**src/rtl/fir_pkg.sv**
```systemverilog
// Shared types, sizes and number-format helpers for the time-multiplexed FIR band scheduler.
package fir_pkg;

    localparam int ORDER  = 30;
    localparam int BANDS  = 4;
    localparam int TAP_W  = 5;
    localparam int BAND_W = 2;
    localparam int ACC_W  = 36;

    localparam logic [15:0] SAT_MAG = 16'h7FFF;

    typedef enum logic [1:0] {
        IDLE = 2'd0,
        MAC  = 2'd1,
        DONE = 2'd2
    } state_e;

    // 31-bit sign-magnitude product {sign, 30-bit magnitude} to accumulator two's complement.
    function automatic logic signed [ACC_W-1:0] sm_to_tc(input logic [30:0] sm);
        logic signed [ACC_W-1:0] mag;
        mag = signed'({6'd0, sm[29:0]});
        return sm[30] ? -mag : mag;
    endfunction

    // Accumulator to 16-bit sign-magnitude; bit 16 of the result flags saturation.
    function automatic logic [16:0] tc_to_sm(input logic signed [ACC_W-1:0] v);
        logic [ACC_W-1:0] mag;
        logic             neg;
        neg = v[ACC_W-1];
        mag = neg ? unsigned'(-v) : unsigned'(v);
        if (mag >= 36'h0_4000_0000) begin
            return {1'b1, neg, SAT_MAG[14:0]};
        end
        if (mag[29:15] == 15'd0) begin
            return 17'd0;
        end
        return {1'b0, neg, mag[29:15]};
    endfunction

endpackage

```
**src/rtl/fir_sm_mult.sv**
```systemverilog
// Combinational 16x16 sign-magnitude multiply; a zero magnitude always comes out positive.
module fir_sm_mult (
    input  logic [15:0] a_i,
    input  logic [15:0] b_i,
    output logic [30:0] p_o
);

    logic [29:0] mag;

    assign mag = {15'd0, a_i[14:0]} * {15'd0, b_i[14:0]};
    assign p_o = {(a_i[15] ^ b_i[15]) & (mag != 30'd0), mag};

endmodule

```
**src/rtl/fir_band_scheduler.sv**
```systemverilog
// Sequences one shared sign-magnitude MAC over every enabled band's taps for each accepted sample.
module fir_band_scheduler
    import fir_pkg::*;
(
    input  logic                    clk,
    input  logic                    rst,
    input  logic                    in_valid,
    output logic                    in_ready,
    input  logic [15:0]             fir_in,
    input  logic [BANDS-1:0]        band_en,
    output logic [BAND_W+TAP_W-1:0] coef_addr,
    output logic                    coef_rd,
    input  logic [15:0]             coef_data,
    output logic                    out_valid,
    output logic [BAND_W-1:0]       out_band,
    output logic [15:0]             fir_out,
    output logic                    busy,
    output logic                    overflow
);

    localparam logic [TAP_W:0]   M_LAST   = (TAP_W+1)'(ORDER);
    localparam logic [TAP_W-1:0] LAST_TAP = TAP_W'(ORDER - 1);

    state_e                  state_q, state_d;
    logic [TAP_W:0]          m_q;
    logic [BAND_W-1:0]       band_q;
    logic [BANDS-1:0]        mask_q;
    logic [TAP_W-1:0]        wr_ptr_q;
    logic [TAP_W-1:0]        samp_ptr_q;
    logic signed [ACC_W-1:0] acc_q;
    logic [15:0]             hist_q [ORDER];
    logic [15:0]             fir_out_q;
    logic                    out_valid_q;
    logic [BAND_W-1:0]       out_band_q;
    logic                    ovf_q;

    logic                    accept;
    logic [BAND_W:0]         first_band;
    logic [BAND_W:0]         nxt_band;
    logic [TAP_W-1:0]        newest;
    logic [30:0]             prod_sm;
    logic signed [ACC_W-1:0] acc_sum;
    logic [16:0]             res;

    // Lowest enabled band at or above 'from'; MSB of the result says whether one exists.
    function automatic logic [BAND_W:0] find_band(input logic [BANDS-1:0] mask, input int from);
        logic [BAND_W:0] r;
        r = '0;
        for (int i = BANDS - 1; i >= 0; i--) begin
            if (mask[i] && i >= from) begin
                r = {1'b1, BAND_W'(i)};
            end
        end
        return r;
    endfunction

    assign accept     = in_valid & (state_q == IDLE);
    assign first_band = find_band(band_en, 0);
    assign nxt_band   = find_band(mask_q, int'(band_q) + 1);
    assign newest     = (wr_ptr_q == '0) ? LAST_TAP : wr_ptr_q - TAP_W'(1);

    fir_sm_mult u_mult (
        .a_i (coef_data),
        .b_i (hist_q[samp_ptr_q]),
        .p_o (prod_sm)
    );

    assign acc_sum = acc_q + sm_to_tc(prod_sm);
    assign res     = tc_to_sm(acc_sum);

    always_ff @(posedge clk or posedge rst) begin
        if (rst) begin
            state_q <= IDLE;
        end else begin
            state_q <= state_d;
        end
    end

    always_comb begin
        state_d = state_q;
        unique case (state_q)
            IDLE:    if (accept && band_en != '0) state_d = MAC;
            MAC:     if (m_q == M_LAST) state_d = DONE;
            DONE:    state_d = nxt_band[BAND_W] ? MAC : IDLE;
            default: state_d = IDLE;
        endcase
    end

    // Coefficient reads run one cycle ahead of the accumulate that consumes them.
    always_comb begin
        in_ready  = 1'b0;
        busy      = 1'b0;
        coef_rd   = 1'b0;
        coef_addr = '0;
        unique case (state_q)
            IDLE: in_ready = 1'b1;
            MAC: begin
                busy = 1'b1;
                if (m_q != M_LAST) begin
                    coef_rd   = 1'b1;
                    coef_addr = {band_q, m_q[TAP_W-1:0]};
                end
            end
            DONE:    busy = 1'b1;
            default: ;
        endcase
    end

    always_ff @(posedge clk or posedge rst) begin
        if (rst) begin
            m_q         <= '0;
            band_q      <= '0;
            mask_q      <= '0;
            wr_ptr_q    <= '0;
            samp_ptr_q  <= '0;
            acc_q       <= '0;
            fir_out_q   <= '0;
            out_valid_q <= 1'b0;
            out_band_q  <= '0;
            ovf_q       <= 1'b0;
            for (int i = 0; i < ORDER; i++) begin
                hist_q[i] <= '0;
            end
        end else begin
            out_valid_q <= 1'b0;
            case (state_q)
                IDLE: begin
                    if (accept) begin
                        hist_q[wr_ptr_q] <= fir_in;
                        wr_ptr_q         <= (wr_ptr_q == LAST_TAP) ? '0 : wr_ptr_q + TAP_W'(1);
                        samp_ptr_q       <= wr_ptr_q;
                        mask_q           <= band_en;
                        band_q           <= first_band[BAND_W-1:0];
                        m_q              <= '0;
                        acc_q            <= '0;
                    end
                end
                MAC: begin
                    m_q <= m_q + (TAP_W+1)'(1);
                    if (m_q != '0) begin
                        acc_q      <= acc_sum;
                        samp_ptr_q <= (samp_ptr_q == '0) ? LAST_TAP : samp_ptr_q - TAP_W'(1);
                    end
                    // The final tap's sum is converted straight into the output register.
                    if (m_q == M_LAST) begin
                        fir_out_q   <= res[15:0];
                        out_valid_q <= 1'b1;
                        out_band_q  <= band_q;
                        if (res[16]) begin
                            ovf_q <= 1'b1;
                        end
                    end
                end
                DONE: begin
                    band_q     <= nxt_band[BAND_W-1:0];
                    m_q        <= '0;
                    acc_q      <= '0;
                    samp_ptr_q <= newest;
                end
                default: ;
            endcase
        end
    end

    assign out_valid = out_valid_q;
    assign out_band  = out_band_q;
    assign fir_out   = fir_out_q;
    assign overflow  = ovf_q;

endmodule

```
**config.mk**
```make
export PLATFORM = ihp-sg13g2
export DESIGN_NAME = fir_band_scheduler
export DESIGN_NICKNAME = d
export VERILOG_FILES = /design/src/rtl/fir_pkg.sv /design/src/rtl/fir_sm_mult.sv /design/src/rtl/fir_band_scheduler.sv
export SDC_FILE = /design/constraint.sdc
export NUM_CORES = 2
export LEC_CHECK = 0
export BUFFER_PORTS_ARGS = -buffer_cell sg13g2_buf_2
export CAP_MARGIN = 15
export CORE_AREA = 20 20 397 400
export CTS_CLUSTER_SIZE = 8
export DETAILED_ROUTE_END_ITERATION = 8
export DIE_AREA = 0 0 417 420
export PLACE_DENSITY = 0.76
export SYNTH_ARGS = -nofsm -noshare
export SYNTH_HDL_FRONTEND = slang
export SYNTH_SLANG_ARGS = --single-unit
```
**constraint.sdc**
```tcl
create_clock -name clk -period 10.4 [get_ports clk]
set_clock_uncertainty 0.2 [all_clocks]
set_input_delay 1.56 -clock clk [delete_from_list [all_inputs] [get_ports clk]]
set_output_delay 1.56 -clock clk [all_outputs]
set_load 0.01 [all_outputs]
```
==> flow_metrics.tcl <==
set metrics [dict create \
    antenna_found_initial 0 \
    vias 38516 \
    synth_area_per_cell_um2 15.3 \
    drive_above_1_share 0.0457 \
    rsz0062_at_grt "false" \
    vias_per_cell 7.24 \
    hold_viol 0 \
    stdcell_count 5318 \
    synth_top_area_cell "dfrbpq_1" \
    rows 99 \
    min_period_ns 9.60 \
    drcViolationCount 0 \
    synth_xor_area_frac 0.0794 \
    finalSetupTns_ns 0 \
    worst-path-max-fanout 8 \
    wl_metal4_um 11400 \
    antenna_cells 0 \
    drtIter0Drc 2538 \
    area_growth_pct 2.06 \
    drv_fanout 1 \
    htree_levels 4 \
    die_h_um 420 \
    synth_compound_area_frac 0.127 \
    max-cap-violations 0 \
    tightest_slew_ns 0.952 \
    grt_max_degree 17 \
    slew_violations 0 \
    synth_cells 5339 \
    io_pins 69 \
    start_util 0.581 \
    violations "fanout limit" \
    fin_area_um2 83500 \
    port_buffers 68 \
    grt_pass1_vias 37267 \
    grt_pass1_wl_um 260000 \
    worstPathArrival_ns 9.60 \
    wl_metal3_um 73100 \
    synth_area_leaders "dfrbpq_1 (33%), mux2_1 (16%), xnor2_1 (5.6%)" \
    path_class "reg -> reg" \
    antenna_left 0 \
    synth_most_common_cell "mux2_1" \
    yosys-top-cells-count "mux2_1 (710), dfrbpq_1 (559), nor2_1 (455)" \
    place_hpwl_um 135000 \
    seq_area_frac_synth 0.335 \
    detail_route.wl_per_cell_um 32.2 \
    cts_tree "done" \
    dieArea_um2 175000 \
    hold_class "reg -> reg" \
    maxSlewHeadroom 0.621 \
    synth_nets 5378 \
    start_kind "register" \
    cts-root-buf "buf_16" \
    synthMuxAreaShare 0.173 \
    place_inst 5211 \
    synth_top_area_share 0.335 \
    slowest_delay_ns 0.32 \
    drt-total-wl_um 171000 \
    ys.flop_type "dfrbpq_1" \
    cts_buffers 87 \
    fmax_ghz 0.104 \
    cp-end-kind "register" \
    post_cts_resized 0 \
    grt_overflow 0 \
    cp.required_ns 10.40 \
    status "complete, but fails checks" \
    path_clk_slew_ns 0.02 \
    fillers 7222 \
    postCtsHoldBufs 0 \
    ys_ff_latch 559 \
    dr.pass1.iters 5 \
    syn_area_um2 81900 \
    layout.nets 5348 \
    cts_sinks 559 \
    n_tap_cell 0 \
    cp_slowest_cell "a221oi_1" \
    place.gp.congestion 0.501 \
    synth_comb_area_leader "simple AND/OR/NAND/NOR gates" \
    ys_warn_count 1 \
    crit_top_cell "buf_1" \
    groute.usage.overall 0.123 \
    postCtsSetupRepairBufs 0 \
    synthSimpleGateAreaFrac 0.192 \
    routedLengthmetal2_um 86500 \
    fin_crit_sh 0.923 \
    final-setup-viol-count 0 \
    coreArea_um2 141000 \
    die_w_um 417 \
    worstSkewPairLatency_ns 0.34 \
    synth_cell_type_count 43 \
    clockBufferDepth 3 \
    postPlaceCellArea_um2 79000 \
]
==> per-layer routing <==
metal	up-vias	global-route usage	share of wire
Metal1	18774	-	-
Metal4	30	0.00682	0.067
Metal2	18189	0.304	0.51
Metal3	1523	0.193	0.43
Metal5	-	0	0.0013
==> worst paths after layout <==
path,depth (start not counted),slack [ns],from,to
setup / recovery,50,0.80,samp_ptr_q[2],fir_out[1]
hold / removal,2,0.09,fir_out[15],fir_out[15]
setup reg to reg,50,0.80,samp_ptr_q[2],fir_out[1]
hold reg to reg,2,0.09,fir_out[15],fir_out[15]
max in group asynchronous,7,7.36,rst,hist_q[163]
min in group asynchronous,2,1.32,rst,samp_ptr_q[3]
==> cells in the final DEF, fill, tap and decap left out, drive strengths merged <==
master	n
dfrbpq	559
xnor2	318
a221oi	90
nor2	461
and2	117
nor3	103
o21ai	349
buf	633
or2	69
inv	158
a22oi	113
a21o	140
or3	33
mux2	711
nand2	380
mux4	34
nor2b	53
and3	38
and4	29
nor4	91
nand4	64
xor2	130
nand3	156
or4	19
nand2b	134
a21oi	312
nand3b	24
==> area by class of cell <==
class                      count  area [um^2]  area share
inverter                     157          865      0.0104
clock buffer                  97         4400      0.0527
clock inverter                 1         5.44   0.0000652
timing repair buffer         536         4090      0.0489
sequential                   559        27400       0.328
multi-input combinational   3968        46800       0.560
==> sequential cells by signal (all words and copies together), names as in the netlist <==
| name | cells |
|---|---|
| overflow | 1 |
| acc_q | 36 |
| out_valid | 1 |
| mask_q | 3 |
| wr_ptr_q | 5 |
| fir_out | 16 |
| state_q | 2 |
| band_q | 2 |
| hist_q | 480 |
| out_band | 2 |
| samp_ptr_q | 5 |
| m_q | 6 |
==> stage by stage <==
stage / utilization / hold WS (ns) / worst slack, ns
finish: 0.592 / 0.0934 / 0.803
global route: 0.592 / 0.112 / 0.0348
CTS: 0.592 / 0.0948 / 0.458
detailed placement: 0.561 / 0.0782 / 0.509
global placement: 0.561 / 0.0812 / 0.747
floorplan: - / 0.0721 / 2.29
==> cell families after synthesis <==
kind of cell,count (synthesis)
AND/OR/NAND/NOR,1771
multiplexers,745
XOR/XNOR,448
flip-flops,559
AO/OA/AOI/OAI,1004
buffers and inverters,812
==> worst max-delay path: cells and delay by family (launching register included) <==
family                 cells  cell delay [ns]
buffers and inverters     10             2.00
AO/OA/AOI/OAI             11             2.04
XOR/XNOR                   5             1.03
AND/OR/NAND/NOR           18             2.78
multiplexers               6             1.18
flip-flops                 1             0.24
Power is not shown: default switching activity piles up to over one toggle a cycle in this logic, so the estimate is an artifact.
